--- src/rtl/uart_tx_periph_if.sv ---
// ----------------------------------------------------------------------------
// uart_tx_periph_if
// Data-bus connection between the core and the UART transmitter peripheral.
//   data_in  [31:0]  store data from the core (bus_b)
//   addr     [31:0]  byte address (alu_res); the peripheral decodes addr[3:2]
//   we               one-cycle write strobe for this peripheral
//   data_out [31:0]  read data returned to the core's load mux
// master = core side, slave = peripheral side.
// ----------------------------------------------------------------------------
interface uart_tx_periph_if;
    logic [31:0] data_in;
    logic [31:0] addr;
    logic        we;
    logic [31:0] data_out;

    modport master (
        output data_in,
        output addr,
        output we,
        input  data_out
    );

    modport slave (
        input  data_in,
        input  addr,
        input  we,
        output data_out
    );
endinterface

--- src/rtl/uart_tx_periph.sv ---
// ----------------------------------------------------------------------------
// uart_tx_periph
// Memory-mapped 8N1 UART transmitter. Stores to TXDATA are queued in a small
// FIFO so software is decoupled from the serial bit rate; frames are sent
// back-to-back while the FIFO holds data.
//
// Ports
//   clk        core clock, all logic on the rising edge
//   arst_n     reset, synchronous, active-low
//   bus        slave side of uart_tx_periph_if (data_in, addr, we, data_out)
//   tx         serial output, registered, idles high
//   irq_empty  high when the FIFO is empty and no frame is in progress
//
// Register map (addr[3:2])
//   0 TXDATA  W: queue data_in[7:0]        R: 0
//   1 STATUS  R: {24'b0, count[3:0], ovf, busy, empty, full}
//             W: data_in[3]=1 clears the sticky overflow flag
//   2,3       R: 0                          W: ignored
// ----------------------------------------------------------------------------
module uart_tx_periph #(
    parameter int CLK_DIV    = 29,
    parameter int FIFO_DEPTH = 4
) (
    input  logic            clk,
    input  logic            arst_n,
    uart_tx_periph_if.slave bus,
    output logic            tx,
    output logic            irq_empty
);
    localparam int PTR_W = $clog2(FIFO_DEPTH);
    localparam int CNT_W = $clog2(CLK_DIV);
    localparam logic [PTR_W:0]   FIFO_FULL = (PTR_W + 1)'(FIFO_DEPTH);
    localparam logic [CNT_W-1:0] BAUD_MAX  = CNT_W'(CLK_DIV - 1);

    typedef enum logic [1:0] {
        S_IDLE,
        S_START,
        S_DATA,
        S_STOP
    } state_t;

    logic [7:0]       fifo_mem [FIFO_DEPTH];
    logic [PTR_W-1:0] wr_ptr_q, wr_ptr_d;
    logic [PTR_W-1:0] rd_ptr_q, rd_ptr_d;
    logic [PTR_W:0]   count_q, count_d;
    logic             ovf_q, ovf_d;
    state_t           state_q, state_d;
    logic [CNT_W-1:0] baud_q, baud_d;
    logic [2:0]       idx_q, idx_d;
    logic [7:0]       shift_q, shift_d;
    logic             tx_q, tx_d;
    logic             irq_empty_q, irq_empty_d;

    logic             push_req;
    logic             push_ok;
    logic             pop;
    logic             ovf_clr;
    logic             fifo_empty;
    logic             fifo_full;
    logic             baud_end;
    logic [7:0]       fifo_head;
    logic [3:0]       count_field;
    logic             unused_bits;

    // Only the byte lane, the ovf-clear bit and addr[3:2] carry meaning.
    assign unused_bits = ^{bus.data_in[31:8], bus.addr[31:4], bus.addr[1:0]};

    assign push_req   = bus.we && (bus.addr[3:2] == 2'd0);
    assign ovf_clr    = bus.we && (bus.addr[3:2] == 2'd1) && bus.data_in[3];
    assign fifo_empty = (count_q == '0);
    assign fifo_full  = (count_q == FIFO_FULL);
    assign fifo_head  = fifo_mem[rd_ptr_q];
    assign baud_end   = (baud_q == BAUD_MAX);

    // ------------------------------------------------------------------
    // Transmit FSM. tx_d is the line level for the state being entered,
    // so every level is held for exactly CLK_DIV cycles after the edge.
    // ------------------------------------------------------------------
    always_comb begin
        state_d = state_q;
        baud_d  = baud_q;
        idx_d   = idx_q;
        shift_d = shift_q;
        tx_d    = tx_q;
        pop     = 1'b0;

        case (state_q)
            S_IDLE: begin
                tx_d = 1'b1;
                if (!fifo_empty) begin
                    pop     = 1'b1;
                    shift_d = fifo_head;
                    baud_d  = '0;
                    state_d = S_START;
                    tx_d    = 1'b0;
                end
            end
            S_START: begin
                if (baud_end) begin
                    baud_d  = '0;
                    idx_d   = 3'd0;
                    state_d = S_DATA;
                    tx_d    = shift_q[0];
                end else begin
                    baud_d = baud_q + CNT_W'(1);
                end
            end
            S_DATA: begin
                if (baud_end) begin
                    baud_d = '0;
                    if (idx_q == 3'd7) begin
                        state_d = S_STOP;
                        tx_d    = 1'b1;
                    end else begin
                        idx_d   = idx_q + 3'd1;
                        shift_d = {1'b0, shift_q[7:1]};
                        // Next bit is the one that becomes shift[0] after the shift.
                        tx_d    = shift_q[1];
                    end
                end else begin
                    baud_d = baud_q + CNT_W'(1);
                end
            end
            S_STOP: begin
                if (baud_end) begin
                    baud_d = '0;
                    if (!fifo_empty) begin
                        // Chain straight into the next start bit, no idle gap.
                        pop     = 1'b1;
                        shift_d = fifo_head;
                        state_d = S_START;
                        tx_d    = 1'b0;
                    end else begin
                        state_d = S_IDLE;
                        tx_d    = 1'b1;
                    end
                end else begin
                    baud_d = baud_q + CNT_W'(1);
                end
            end
            default: begin
                state_d = S_IDLE;
                tx_d    = 1'b1;
            end
        endcase
    end

    // ------------------------------------------------------------------
    // FIFO bookkeeping. A pop in the same cycle frees a slot, so a push
    // to a full FIFO is still accepted when the FSM is popping.
    // ------------------------------------------------------------------
    always_comb begin
        push_ok  = push_req && (!fifo_full || pop);
        wr_ptr_d = wr_ptr_q;
        rd_ptr_d = rd_ptr_q;
        count_d  = count_q;
        ovf_d    = ovf_q;

        if (push_ok) begin
            wr_ptr_d = wr_ptr_q + PTR_W'(1);
        end
        if (pop) begin
            rd_ptr_d = rd_ptr_q + PTR_W'(1);
        end
        if (push_ok && !pop) begin
            count_d = count_q + (PTR_W + 1)'(1);
        end else if (!push_ok && pop) begin
            count_d = count_q - (PTR_W + 1)'(1);
        end

        if (ovf_clr) begin
            ovf_d = 1'b0;
        end
        if (push_req && !push_ok) begin
            ovf_d = 1'b1;
        end

        irq_empty_d = (count_d == '0) && (state_d == S_IDLE);
    end

    always_ff @(posedge clk) begin
        if (!arst_n) begin
            wr_ptr_q    <= '0;
            rd_ptr_q    <= '0;
            count_q     <= '0;
            ovf_q       <= 1'b0;
            state_q     <= S_IDLE;
            baud_q      <= '0;
            idx_q       <= 3'd0;
            shift_q     <= 8'h00;
            tx_q        <= 1'b1;
            irq_empty_q <= 1'b1;
        end else begin
            wr_ptr_q    <= wr_ptr_d;
            rd_ptr_q    <= rd_ptr_d;
            count_q     <= count_d;
            ovf_q       <= ovf_d;
            state_q     <= state_d;
            baud_q      <= baud_d;
            idx_q       <= idx_d;
            shift_q     <= shift_d;
            tx_q        <= tx_d;
            irq_empty_q <= irq_empty_d;
        end
    end

    // Storage needs no reset: occupancy is tracked by the pointers and count.
    always_ff @(posedge clk) begin
        if (arst_n && push_ok) begin
            fifo_mem[wr_ptr_q] <= bus.data_in[7:0];
        end
    end

    // STATUS count field is always 4 bits wide.
    assign count_field = 4'(count_q);

    always_comb begin
        bus.data_out = 32'h0;
        if (bus.addr[3:2] == 2'd1) begin
            bus.data_out = {24'h0, count_field, ovf_q, (state_q != S_IDLE),
                            fifo_empty, fifo_full};
        end
    end

    assign tx        = tx_q;
    assign irq_empty = irq_empty_q;
endmodule

--- src/flat_wrapper.sv ---
// flat-port wrapper written by rule: the top's interface ports become plain ports
module uart_tx_periph_flat 
#(
    parameter int CLK_DIV    = 29,
    parameter int FIFO_DEPTH = 4
)
  (clk, arst_n, tx, irq_empty, bus_data_in, bus_addr, bus_we, bus_data_out);
  uart_tx_periph_if bus_i ();
  input  logic clk;
  input  logic arst_n;
  output logic tx;
  output logic irq_empty;
  input wire logic [$bits(bus_i.data_in)-1:0] bus_data_in;
  input wire logic [$bits(bus_i.addr)-1:0] bus_addr;
  input wire logic [$bits(bus_i.we)-1:0] bus_we;
  output wire logic [$bits(bus_i.data_out)-1:0] bus_data_out;
  assign bus_i.data_in = bus_data_in;
  assign bus_i.addr = bus_addr;
  assign bus_i.we = bus_we;
  assign bus_data_out = bus_i.data_out;
  uart_tx_periph #(.CLK_DIV(CLK_DIV), .FIFO_DEPTH(FIFO_DEPTH)) u_core (.clk(clk), .arst_n(arst_n), .bus(bus_i), .tx(tx), .irq_empty(irq_empty));
endmodule
--- config.mk ---
export PLATFORM = asap7
export DESIGN_NAME = uart_tx_periph_flat
export DESIGN_NICKNAME = d
export VERILOG_FILES = /design/src/rtl/uart_tx_periph_if.sv /design/src/rtl/uart_tx_periph.sv /design/src/flat_wrapper.sv
export SDC_FILE = /design/constraint.sdc
export NUM_CORES = 1
export LEC_CHECK = 0
export BUFFER_PORTS_ARGS = -buffer_cell BUFx2_ASAP7_75t_R
export CAP_MARGIN = 20
export CORE_MARGIN = 1
export CORE_UTILIZATION = 40
export CORNER = BC
export CTS_BUF_LIST = BUFx16f_ASAP7_75t_R
export CTS_CLUSTER_DIAMETER = 30
export DETAILED_ROUTE_END_ITERATION = 12
export PLACE_DENSITY = 0.61
export SLEW_MARGIN = 20
export SYNTH_ARGS = -nofsm -noshare
export SYNTH_HDL_FRONTEND = slang
export SYNTH_SLANG_ARGS = --single-unit
--- constraint.sdc ---
# times in ps, capacitances in fF
create_clock -name clk -period 271 [get_ports clk]
set_clock_uncertainty 10 [all_clocks]
set_input_delay 54.2 -clock clk [delete_from_list [all_inputs] [get_ports clk]]
set_output_delay 54.2 -clock clk [all_outputs]
set_load 0.5 [all_outputs]
Word-level counts from Yosys, hierarchy flattened
Memory sizes are Yosys's and may differ from the RTL's. A register that Yosys moved wholly into a read port is not among the register bits.
Cells that the tools add are included.
{"block": "totals", "ff_bits": 28, "mem_bits_rw": 32, "in_bits": 67, "output_inout_bits": 34, "elab_cells": 92, "n_memories": 1}
{"block": "op_classes", "n_addsub": 6, "n_eq_ne": 12, "n_mux": 37, "n_reduce_logical": 26}
{"name": "u_core.fifo_mem", "words": 4, "width": 8, "read_ports": 1, "rd_ports_with_merged_regs": 1, "write_ports": 1, "line": "uart_tx_periph.sv:42", "rtl": "logic [7:0] fifo_mem [FIFO_DEPTH];"}
{"op": "8-bit 2-to-1 mux", "n": 4}
{"op": "8-bit one-hot mux with 3 select lines", "n": 1}
{"op": "3-bit 2-to-1 mux", "n": 5}
{"op": "2-bit 2-to-1 mux", "n": 7}
{"op": "1-bit 2-to-1 mux", "n": 12}
{"op": "5-bit 2-to-1 mux", "n": 2}
{"op": "5-bit one-hot mux with 2 select lines", "n": 1}
{"op": "1-bit logical AND", "n": 9}
{"op": "2-bit one-hot mux with 4 select lines", "n": 1}
{"op": "4-bit AND reduction", "n": 2}
{"op": "7-bit 2-to-1 mux", "n": 1}
{"op": "3-bit by 1-bit adder with 3-bit output (second input constant)", "n": 2}
{"op": "3-bit equality test (second input constant)", "n": 2}
{"op": "2-bit zero test", "n": 3}
{"op": "3-bit zero test", "n": 2}
{"op": "2-bit by 1-bit inequality test with 1-bit output (second input constant)", "n": 3}
{"op": "3-bit one-hot mux with 2 select lines", "n": 1}
{"op": "2-bit nonzero test", "n": 3}
{"op": "5-bit by 1-bit adder with 5-bit output (second input constant)", "n": 1}
{"op": "5-bit equality test (second input constant)", "n": 1}
{"op": "2-bit by 1-bit adder with 2-bit output (second input constant)", "n": 2}
{"op": "2-bit by 1-bit equality test with 1-bit output (second input constant)", "n": 2}
{"op": "2-bit equality test (second input constant)", "n": 2}
{"op": "2-bit inequality test (second input constant)", "n": 2}
{"op": "other kinds (8)", "n": 10}

Logic depth before layout (Yosys ltp)
Gate-level depths: netlist of the first run.
{"block": "logic_depth", "ltp_word": 12, "ltp_mapped": 8, "depth_no_buf": 5}

Worst setup path after synthesis of the first run
No wires, ideal clock.
{"block": "synth_timing", "path_type": "in2reg", "from": "input bus_addr[2]", "to": "memory u_core.fifo_mem[1][0]", "setup_ps": 7.0, "arrival_ps": 187.3, "required_time_ps": 254.0, "setup_slack_ps": 66.6, "cell_stages": 8, "n_path_buf": 3, "cell_sequence": "BUFx6f -> NOR2x2 -> OA211x2 -> AO21x2 -> BUFx12f -> BUFx12f -> AND3x1 -> AO21x2"}
{"block": "synth_via", "elab_chain_len": 6}
{"item": "start, declared", "line": "flat_wrapper.sv:14", "rtl": "input wire logic [$bits(bus_i.addr)-1:0] bus_addr;"}
{"item": "2-bit zero test", "line": "uart_tx_periph.sv:68", "rtl": "assign push_req = bus.we && (bus.addr[3:2] == 2'd0);"}
{"item": "1-bit logical AND", "line": "uart_tx_periph.sv:68"}
{"item": "1-bit logical AND", "line": "uart_tx_periph.sv:153", "rtl": "push_ok = push_req && (!fifo_full || pop);"}
{"item": "1-bit logical AND", "line": "uart_tx_periph.sv:209", "rtl": "if (arst_n && push_ok) begin"}
{"item": "1-bit 2-to-1 mux", "line": "uart_tx_periph.sv:209"}
{"item": "1-bit 2-to-1 mux (not written as such)", "line": "uart_tx_periph.sv:210", "rtl": "fifo_mem[wr_ptr_q] <= bus.data_in[7:0];"}
{"item": "end, declared", "line": "uart_tx_periph.sv:42"}
No other way between the ends.

Worst setup path after layout of the first run
{"block": "layout_timing", "from": "register u_core.count_q[0]", "to": "output bus_data_out[1]"}
{"block": "layout_via", "elab_chain_len": 2}
{"item": "start, declared", "line": "uart_tx_periph.sv:45", "rtl": "logic [PTR_W:0] count_q, count_d;"}
{"item": "start signal, assigned", "line": "uart_tx_periph.sv:196", "rtl": "count_q <= count_d;"}
{"item": "3-bit zero test", "line": "uart_tx_periph.sv:70", "rtl": "assign fifo_empty = (count_q == '0);"}
{"item": "7-bit 2-to-1 mux", "line": "uart_tx_periph.sv:219", "rtl": "if (bus.addr[3:2] == 2'd1) begin"}
{"item": "end, declared", "line": "flat_wrapper.sv:16", "rtl": "output wire logic [$bits(bus_i.data_out)-1:0] bus_data_out;"}
No other way between the ends.

==> results.md, run 1 <==
- Status: complete, no violations
- Top Ports: around 100
- Die X: 13.2 um
- Top cells by area, synth: DFFHQNx1 36%, AND3x1 10%, AO21x1 6.6%
- Slew @ Worst Pin: 105 ps
- Final slew viol count: 0
- Number of fill cells: ~680
- Final setup vio count: 0
- Antenna-violating nets left: 0
- Register area share after synthesis: 0.359
- Max incr delay on CP: 68 ps
- Routed WL: 941 um
- Die area: 175 sq um
- Fin Setup TNS: 0 ps
- Share of cells above drive strength 1: 0.266
- TritonCTS buffer count: 9
- WL per Instance: 1.80 um
- Power Density: between 20000 and 30000 mW/mm^2
- Vias in the first global route: 3237
- Chip height: 13.2 um
- Final Wtd Congestion: 0.520
- Post-route insts no fill: 522
- Pin count of the biggest net entering global routing: 33
- Required @ worst endpoint: between 200 and 250 ps
- Cells after Synth: 421
- Starting Density: 0.407
- Final net count: around 500
- Worst-path maximum fanout: 10
- CTS Sinks: 62
- Skew-Pair Late Insertion Delay: 38 ps
- Flop pwr share: 0.350
- All-Layer GR Usage: 0.0676
- Most frequent cells in the layout: 62 x DFFHQNx1, 59 x AND3x1, 50 x INVx1
- Clk root buf: BUFx16f
- M3 wire len: 453 um
- Core ar.: 124 sq um
- H-tree depth: 3
- PostCTS Resize Cnt: 0
- Crit share post-route: 0.894
- Avg Cell Area, Syn: 0.120 sq um
- Routed via count: 3427
- Most used DFF post-synth: DFFHQNx1
- Ant diodes: 0
- PortBufs: 21
- Gr ovfl total: 0
- Iteration-0 DRC count of the detailed router: 90
- Area Overhead vs Synth: 9.52%
- Row count: 41
- Post-DP HPWL: 644 um
- Critical path arrival: 178 ps
- DRC violations left: 0
- Fin Hold WS: 30.9 ps
- Switching part of the total: 0.310
- DR top layer: M5
- Tmin final: 242 ps
- Yosys warning count: 1
- Critical path class: reg2out
- Max VDD drop: 8.47 mV
- #FFs+latches synth: 62
- Internal: 0.00110 W
- Most used cell, CP: AND3x1
- Cell Chain, Critical Path: AND3x1 > AND3x1 > BUFx2
- Worst Hold Class: in2reg
- Worst setup EP type: output pin
- Clock tree buffer depth: 2
- Vias per cell: 6.57
- Startpoint Class: flip-flop
- Pleak: roughly 36 nW
- Area share of the largest cell type after synthesis: 0.359
- RSZ-0062 raised after global routing: false
- Yosys cell types: 38
- 1st-pass router iterations: 3
- M2 WL: between 300 and 400 um
- Cells after DPL: roughly 510
- M4 WL: between 50 and 60 um
- Most common cell after layout, fill and taps aside: DFFHQNx1
- Final hold vios: 0
- FFs w/ async S/R, synth: 0
- Logic gate share of total power: 0.324
- Slowest cell on crit path: DFFHQNx1
- CP top delay family: flip-flops
- First-pass GRT wire length: 1530 um
- Synthesized area: 50.4 sq um
- WP buf/inv: 1
- Hold Buf Count CTS: 0
- Fmax: around 4100 MHz
- Clock power share: 0.326
- CTS tree: done
- Post-CTS setup buffer count: 0
- Max-cap check violation count: 0
- Rel. slew slack: 0.672
- Clk slew on worst S/H paths: 8 ps
- Sw Pwr: around 0.00049 W
- Post-synth top area cell: DFFHQNx1
==> metal layers <==
metal / up-vias / GRT usage
M7: - / 0
M6: 0 / 0
M5: 0 / 0.0252
M4: 35 / 0.0225
M3: 131 / 0.130
M2: 1867 / 0.155
M1: 1394 / -
==> path summary, 6_finish.rpt <==
path                                            start               endpoint  slack [ps]  cells past startpoint
worst min register to register  u_core.fifo_mem[3][0]  u_core.fifo_mem[3][0]          35                      2
worst min-delay path                           arst_n      u_core.shift_q[2]          31                      2
worst max-delay path                u_core.count_q[0]        bus_data_out[1]          29                      3
worst max register to register      u_core.count_q[1]  u_core.fifo_mem[2][4]          31                      6
==> layout make-up <==
cell class,count,area (sq um),share of cell area
clock buffer,10,3.21,0.0581
clock inverter,6,0.408,0.00740
inverter,51,2.26,0.0409
multi-input combinational,257,25.5,0.462
sequential,62,18.1,0.328
tap,82,2.39,0.0433
tie,25,1.09,0.0198
timing repair buffer,29,2.23,0.0404
==> state kept, by name, indices dropped and copies added, names as in the netlist, named ones only <==
signal	count
u_core.shift_q	8
u_core.rd_ptr_q	2
u_core.state_q	2
u_core.tx	1
u_core.idx_q	3
u_core.wr_ptr_q	2
u_core.ovf_q	1
u_core.baud_q	5
u_core.fifo_mem	32
u_core.irq_empty	1
u_core.count_q	3
==> power groups by stage <==
stage | Sequential (W) | Clock (W) | Combinational [W]
after floorplan | 0.000543 | 0 | 0.000503
after global placement | 0.000564 | 0 | 0.000509
after detailed placement | 0.000564 | 0 | 0.000513
after CTS | 0.000556 | 0.000521 | 0.000515
after global routing | 0.000560 | 0.000533 | 0.000542
final | 0.000555 | 0.000517 | 0.000515
==> Yosys cell counts, types with 2 or more instances <==
master	n
AND4x1	4
XNOR2x2	4
NAND2x1	38
INVx1	50
NOR2x1	8
AND2x2	14
DFFHQNx1	62
OAI22x1	3
OA211x2	21
NOR3x1	2
AO21x1	38
BUFx2	38
BUFx12f	2
BUFx6f	5
BUFx3	4
OA21x2	9
OR3x1	15
OAI21x1	4
OR4x1	5
AND5x1	2
NAND2x2	5
AOI21x1	3
OR2x2	2
AND3x1	59
AO21x2	11
==> metrics by stage <==
stage	cell area, sq um	power, W	util	setup WS [ps]
final	55.2	0.00159	0.446	28.7
after global routing	55.2	0.00164	0.446	23.1
after CTS	55.2	0.00159	0.446	29.4
after detailed placement	51.6	0.00108	0.417	25.3
after global placement	51.6	0.00107	0.417	26.1
after floorplan	51.5	0.00105	-	66.6
==> worst reg2reg max path: stages (launching register included) <==
cell      delay [ps]
DFFHQNx1          68
NAND2x1           18
OA211x2           31
AO21x2            24
BUFx3             27
NAND2x2           29
AO21x2            22
==> cells by family after synthesis <==
logic type / after synthesis / synth area share
DFF: 62 / 0.359
and+or+nand+nor: 158 / 0.293
xor gates and xnor gates: 5 / 0.0162
other: 1 / 0.000868
AOI/OAI and AO/OA: 94 / 0.198
buffers and inverters: 101 / 0.134
(Power assumes the default switching activity.)
==> run 2, diff against run 1 <==
--- a/config.mk
+++ b/config.mk
@@ -7,7 +7,7 @@
 export LEC_CHECK = 0
 export BUFFER_PORTS_ARGS = -buffer_cell BUFx2_ASAP7_75t_R
 export CAP_MARGIN = 20
-export CORE_MARGIN = 1
+export CORE_MARGIN = 1.2
 export CORE_UTILIZATION = 40
 export CORNER = BC
 export CTS_BUF_LIST = BUFx16f_ASAP7_75t_R
==> results.md, run 2 (synthesized netlist as in run 1, its figures left out) <==
- Final hold vios: 0 (unchanged)
- Final setup vio count: 0 (unchanged)
- Routed via count: 3384 (was 3427)
- Crit share post-route: 0.902 (was 0.894)
- Worst-path maximum fanout: 6 (was 10)
- Vias per cell: 6.47 (was 6.57)
- H-tree depth: 3 (unchanged)
- TritonCTS buffer count: 9 (unchanged)
- Tmin final: 245 ps (was 242 ps)
- Max incr delay on CP: 55 ps (was 68 ps)
- Most frequent cells in the layout: 62 x DFFHQNx1, 59 x AND3x1, 50 x INVx1 (unchanged)
- Vias in the first global route: 3210 (was 3237)
- Clock tree buffer depth: 2 (unchanged)
- Hold Buf Count CTS: 0 (unchanged)
- Antenna-violating nets left: 0 (unchanged)
- CTS tree: done (unchanged)
- Chip height: 13.6 um (was 13.2 um)
- Number of fill cells: 637 (was 675)
- Rel. slew slack: 0.679 (was 0.672)
- Pin count of the biggest net entering global routing: 33 (unchanged)
- Clk slew on worst S/H paths: 9 ps (was 8 ps)
- PortBufs: 21 (unchanged)
- Fmax: 4090 MHz (was 4130 MHz)
- Most used cell, CP: AND3x1 (unchanged)
- Die area: 186 sq um (was 175 sq um)
- Skew-Pair Late Insertion Delay: 39 ps (was 38 ps)
- Die X: 13.6 um (was 13.2 um)
- Final Wtd Congestion: 0.521 (was 0.520)
- Share of cells above drive strength 1: 0.268 (was 0.266)
- Pleak: 36.2 nW (was 36.0 nW)
- Ant diodes: 0 (unchanged)
- Top Ports: 101 (unchanged)
- Slowest cell on crit path: DFFHQNx1 (unchanged)
- PostCTS Resize Cnt: 0 (unchanged)
- Power Density: 28500 mW/mm^2 (was 28800 mW/mm^2)
- First-pass GRT wire length: 1460 um (was 1530 um)
- Iteration-0 DRC count of the detailed router: 85 (was 90)
- Cell Chain, Critical Path: BUFx3 > AND3x1 > AND3x1 > BUFx2 (was AND3x1 > AND3x1 > BUFx2)
- Routed WL: 912 um (was 941 um)
- Max reg flops: 32 (unchanged)
- Slew @ Worst Pin: 103 ps (was 105 ps)
- Startpoint Class: flip-flop (unchanged)
- Status: complete, no violations (unchanged)
- Worst setup EP type: output pin (unchanged)
- DRC violations left: 0 (unchanged)
- M4 WL: 62 um (was 55 um)
- Max-cap check violation count: 0 (unchanged)
- M2 WL: 380 um (was 399 um)
- Critical path class: reg2out (unchanged)
- Worst Hold Class: in2reg (unchanged)
- CP top delay family: flip-flops (unchanged)
- Fin Hold WS: 31.5 ps (was 30.9 ps)
- Critical path arrival: 180 ps (was 178 ps)
- Starting Density: 0.407 (unchanged)
- Clk root buf: BUFx16f (unchanged)
- Final net count: 503 (was 502)
- Required @ worst endpoint: 207 ps (about the same)
- Most common cell after layout, fill and taps aside: DFFHQNx1 (unchanged)
- 1st-pass router iterations: 2 (was 3)
- WP buf/inv: 2 (was 1)
- M3 wire len: 419 um (was 453 um)
- Post-CTS setup buffer count: 0 (unchanged)
- Core ar.: 124 sq um (unchanged)
- RSZ-0062 raised after global routing: false (unchanged)
- Post-DP HPWL: 653 um (was 644 um)
- Area Overhead vs Synth: 9.66% (was 9.52%)
- CTS Sinks: 62 (unchanged)
- Row count: 41 (unchanged)
- WL per Instance: 1.74 um (was 1.80 um)
- All-Layer GR Usage: 0.0616 (was 0.0676)
- Max VDD drop: 9.42 mV (was 8.47 mV)
- Gr ovfl total: 0 (unchanged)
- Largest registers: u_core.fifo_mem x32, u_core.shift_q x8, u_core.baud_q x5 (unchanged)
- Fin Setup TNS: 0 ps (unchanged)
- Final slew viol count: 0 (unchanged)
- Top reg by flops: u_core.fifo_mem (unchanged)
[run 2: final timing paths]
check	from	endpoint	slack (ps)	cells past startpoint
min reg2reg	u_core.fifo_mem[3][0]	u_core.fifo_mem[3][0]	35	2
max	u_core.count_q[0]	bus_data_out[1]	26	4
max reg2reg	u_core.count_q[2]	u_core.fifo_mem[3][6]	39	6
min	bus_data_in[4]	u_core.fifo_mem[3][4]	32	3
[run 2: routing by layer]
metal / vias to the layer above / share of wire / global-route usage
M1: 1396 / - / -
M2: 1804 / 0.42 / 0.136
M3: 141 / 0.46 / 0.118
M4: 43 / 0.068 / 0.0211
M5: 0 / 0.054 / 0.0275
M6: 0 / 0 / 0
M7: - / 0 / 0
[run 2: power by group]
part / internal, W / switching, W / leakage (nW)
clock network: 0.000316 / 0.000186 / 3.38
logic: 0.000271 / 0.000255 / 22.8
registers: 0.000488 / 0.0000592 / 10.1
[run 2: cell type report]
type	count	area, sq um	share of cell area
clock inverter	7	0.598	0.0108
timing repair buffer	30	2.43	0.0441
tie	25	1.09	0.0198
tap	82	2.39	0.0433
multi-input combinational	257	25.5	0.462
inverter	51	2.26	0.0409
sequential	62	18.1	0.327
clock buffer	9	2.89	0.0522
[run 2: worst reg2reg max path, delay by kind of cell (launching register included)]
kind,cells,stage delay [ps]
AND/OR/NAND/NOR,3,77
flip-flops,1,60
AO/OA/AOI/OAI,2,54
buffers and inverters,1,27
[run 2: through the flow]
step	worst slack, ps	util	total power, W	instances	instance area (sq um)
5_1_grt	19.0	0.447	0.00162	523	55.3
2_1_floorplan	66.6	-	0.00105	445	51.5
3_5_place_dp	23.2	0.419	0.00108	507	51.8
3_3_place_gp	24.0	0.419	0.00108	507	51.8
6_report	26.5	0.447	0.00157	523	55.3
4_1_cts	26.0	0.447	0.00158	523	55.3
==> run 3, diff against run 2 <==
--- a/config.mk
+++ b/config.mk
@@ -13,6 +13,7 @@
 export CTS_BUF_LIST = BUFx16f_ASAP7_75t_R
 export CTS_CLUSTER_DIAMETER = 30
 export DETAILED_ROUTE_END_ITERATION = 12
+export GPL_TIMING_DRIVEN = 0
 export PLACE_DENSITY = 0.61
 export SLEW_MARGIN = 20
 export SYNTH_ARGS = -nofsm -noshare
==> constraint.sdc (replaced) <==
# times in ps, capacitances in fF
create_clock -name clk -period 290 [get_ports clk]
set_clock_uncertainty 10 [all_clocks]
set_input_delay 58 -clock clk [delete_from_list [all_inputs] [get_ports clk]]
set_output_delay 58 -clock clk [all_outputs]
set_load 0.5 [all_outputs]
==> results.md, run 3 (synthesized netlist as in run 1, its figures left out) <==
- Status: complete, no violations (unchanged)
- Max-cap check violation count: 0 (unchanged)
- Rel. slew slack: 0.843 (was 0.679)
- Core ar.: 124 sq um (unchanged)
- 1st-pass router iterations: 4 (was 2)
- Final hold vios: 0 (unchanged)
- Routed WL: 981 um (was 912 um)
- WL per Instance: 1.75 um (was 1.74 um)
- Crit share post-route: 0.797
- Fin Setup TNS: 0 ps (unchanged)
- Vias in the first global route: 3240 (was 3210)
- Worst reg-to-reg path cell count: 7 (was 6)
- Startpoint Class: flip-flop (unchanged)
- Antenna-violating nets left: 0 (unchanged)
- Skew-Pair Late Insertion Delay: 38 ps (was 39 ps)
- Starting Density: 0.407 (unchanged)
- Worst-path maximum fanout: 10 (was 6)
- Worst setup EP type: output pin (unchanged)
- Iteration-0 DRC count of the detailed router: 70 (was 85)
- Final Wtd Congestion: 0.531 (was 0.521)
- Final setup vio count: 0 (unchanged)
- Fin Hold WS: 35.3 ps (was 31.5 ps)
- Pleak: 40.5 nW (was 36.2 nW)
- Critical path arrival: 163 ps (was 180 ps)
- Reg-to-reg endpoint: u_core.fifo_mem[3][5] (was u_core.fifo_mem[3][6])
- Clock power share: 0.337 (was 0.319)
- Gr ovfl total: 0 (unchanged)
- RSZ-0062 raised after global routing: false (unchanged)
- H-tree depth: 3 (unchanged)
- CTS Sinks: 62 (unchanged)
- Final net count: 542 (was 503)
- CTS tree: done (unchanged)
- Ant diodes: 0 (unchanged)
- TritonCTS buffer count: 9 (unchanged)
- PortBufs: 19 (was 21)
- Worst R2R Setup Slack: 76 ps (was 39 ps)
- Logic gate share of total power: 0.339 (was 0.334)
- Die X: 13.6 um (unchanged)
- Slew @ Worst Pin: 50.4 ps (was 103 ps)
- Pin count of the biggest net entering global routing: 13 (was 33)
- Fmax: 4330 MHz
- Flop pwr share: 0.323 (was 0.347)
- Vias per cell: 6.46 (was 6.47)
- Required @ worst endpoint: 222 ps (was 207 ps)
- Top reg by flops: u_core.fifo_mem (unchanged)
- Routed via count: 3632 (was 3384)
- First-pass GRT wire length: 1550 um (was 1460 um)
- Min-Delay Endpoint: u_core.shift_q[0] (was u_core.fifo_mem[3][4])
- Tmin final: 231 ps
- Die area: 186 sq um (unchanged)
- Hold Buf Count CTS: 0 (unchanged)
- HP Start: u_core.shift_q[0] (was bus_data_in[4])
- Post-DP HPWL: 719 um (was 653 um)
- Top Ports: 101 (unchanged)
- PostCTS Resize Cnt: 0 (unchanged)
- Final slew viol count: 0 (unchanged)
- Most common cell after layout, fill and taps aside: DFFHQNx1 (unchanged)
- Internal: 0.00108 W (was 0.00107 W)
- Reg2reg start: u_core.baud_q[1] (was u_core.count_q[2])
- Post-CTS setup buffer count: 0 (unchanged)
- Share of cells above drive strength 1: 0.327 (was 0.268)
- Worst Hold Class: reg2reg (was in2reg)
- Critical path class: reg2out (unchanged)
- Power Density: 26400 mW/mm^2 (was 28500 mW/mm^2)
- Switching part of the total: 0.307 (was 0.317)
- Area Overhead vs Synth: 17.4% (was 9.66%)
- Max VDD drop: 10.8 mV (was 9.42 mV)
- Largest registers: u_core.fifo_mem x32, u_core.shift_q x8, u_core.baud_q x5 (unchanged)
- Row count: 41 (unchanged)
- Most frequent cells in the layout: 62 x DFFHQNx1, 59 x AND3x1, 57 x BUFx2 (was 62 x DFFHQNx1, 59 x AND3x1, 50 x INVx1)
- All-Layer GR Usage: 0.0660 (was 0.0616)
- DRC violations left: 0 (unchanged)
- Chip height: 13.6 um (unchanged)
- Sw Pwr: 0.000480 W (was 0.000500 W)
- Max reg flops: 32 (unchanged)
- Hold depth: 2 (was 3)
- Number of fill cells: 652 (was 637)
- Clock tree buffer depth: 2 (unchanged)
- Clk root buf: BUFx16f (unchanged)
- Clk slew on worst S/H paths: 8 ps (was 9 ps)
[run 3: cell types whose count changed in the layout (fill, tap and decap cells not counted), moves of 2 or more]
cell / before / now
BUFx3: 7 / 4
INVx3: 4 / 1
BUFx12f: 0 / 2
BUFx2: 21 / 57
BUFx6f: 2 / 5
BUFx16f: 9 / 11
[run 3: area by class of cell]
| class | instances | area (sq um) | area share |
|---|---|---|---|
| Buffer | 50 | 4.49 | 0.0759 |
| Clock buffer | 11 | 3.53 | 0.0596 |
| Clock inverter | 5 | 0.437 | 0.00739 |
| Inverter | 51 | 2.26 | 0.0382 |
| Multi-Input combinational cell | 257 | 25.5 | 0.431 |
| Sequential cell | 62 | 18.1 | 0.305 |
| Tap cell | 82 | 2.39 | 0.0404 |
| Tie cell | 25 | 1.09 | 0.0185 |
| Timing Repair Buffer | 19 | 1.39 | 0.0234 |
[run 3: per-layer routing]
metal,up-vias,wire [um],track usage,share of wire
M1,1474,-,-,-
M5,2,40,0.0252,0.041
M4,47,82,0.0196,0.084
M2,1906,418,0.157,0.43
M3,203,439,0.123,0.45
M7,-,0,0,0
M6,0,0,0,0
[run 3: through the flow]
stage               setup slack [ps]   util  cell area [sq um]  power (W)  cells
floorplan                       81.8      -               51.5   0.000978    445
global placement                68.4  0.446               55.2    0.00104    546
detailed placement              67.1  0.446               55.2    0.00104    546
CTS                             58.2  0.478               59.2    0.00157    562
global route                    51.8  0.478               59.2    0.00160    562
finish                          58.9  0.478               59.2    0.00156    562
[run 3: worst max-delay path by stage]
stage / slack [ps] / to / startpoint
2_1_floorplan: 82 / u_core.fifo_mem[1][0] / bus_addr[2]
3_3_place_gp: 68 / u_core.fifo_mem[2][6] / bus_addr[3]
3_5_place_dp: 67 / u_core.fifo_mem[2][4] / bus_addr[3]
4_1_cts: 58 / bus_data_out[2] / u_core.state_q[0]
5_1_grt: 52 / bus_data_out[2] / u_core.state_q[0]
6_report: 59 / bus_data_out[2] / u_core.state_q[0]
[run 3: power by group through the flow]
stage	Clock [W]	Sequential, W	Combinational, W
after global routing	0.000540	0.000509	0.000555
after CTS	0.000531	0.000506	0.000530
after floorplan	0	0.000507	0.000471
after global placement	0	0.000513	0.000528
final	0.000527	0.000505	0.000530
after detailed placement	0	0.000514	0.000528
[run 3: critical path, stage by stage, from the launching register on]
cell and delay, ps:
DFFHQNx1 46, BUFx3 26, NAND2x2 20, AND3x1 20, BUFx2 13
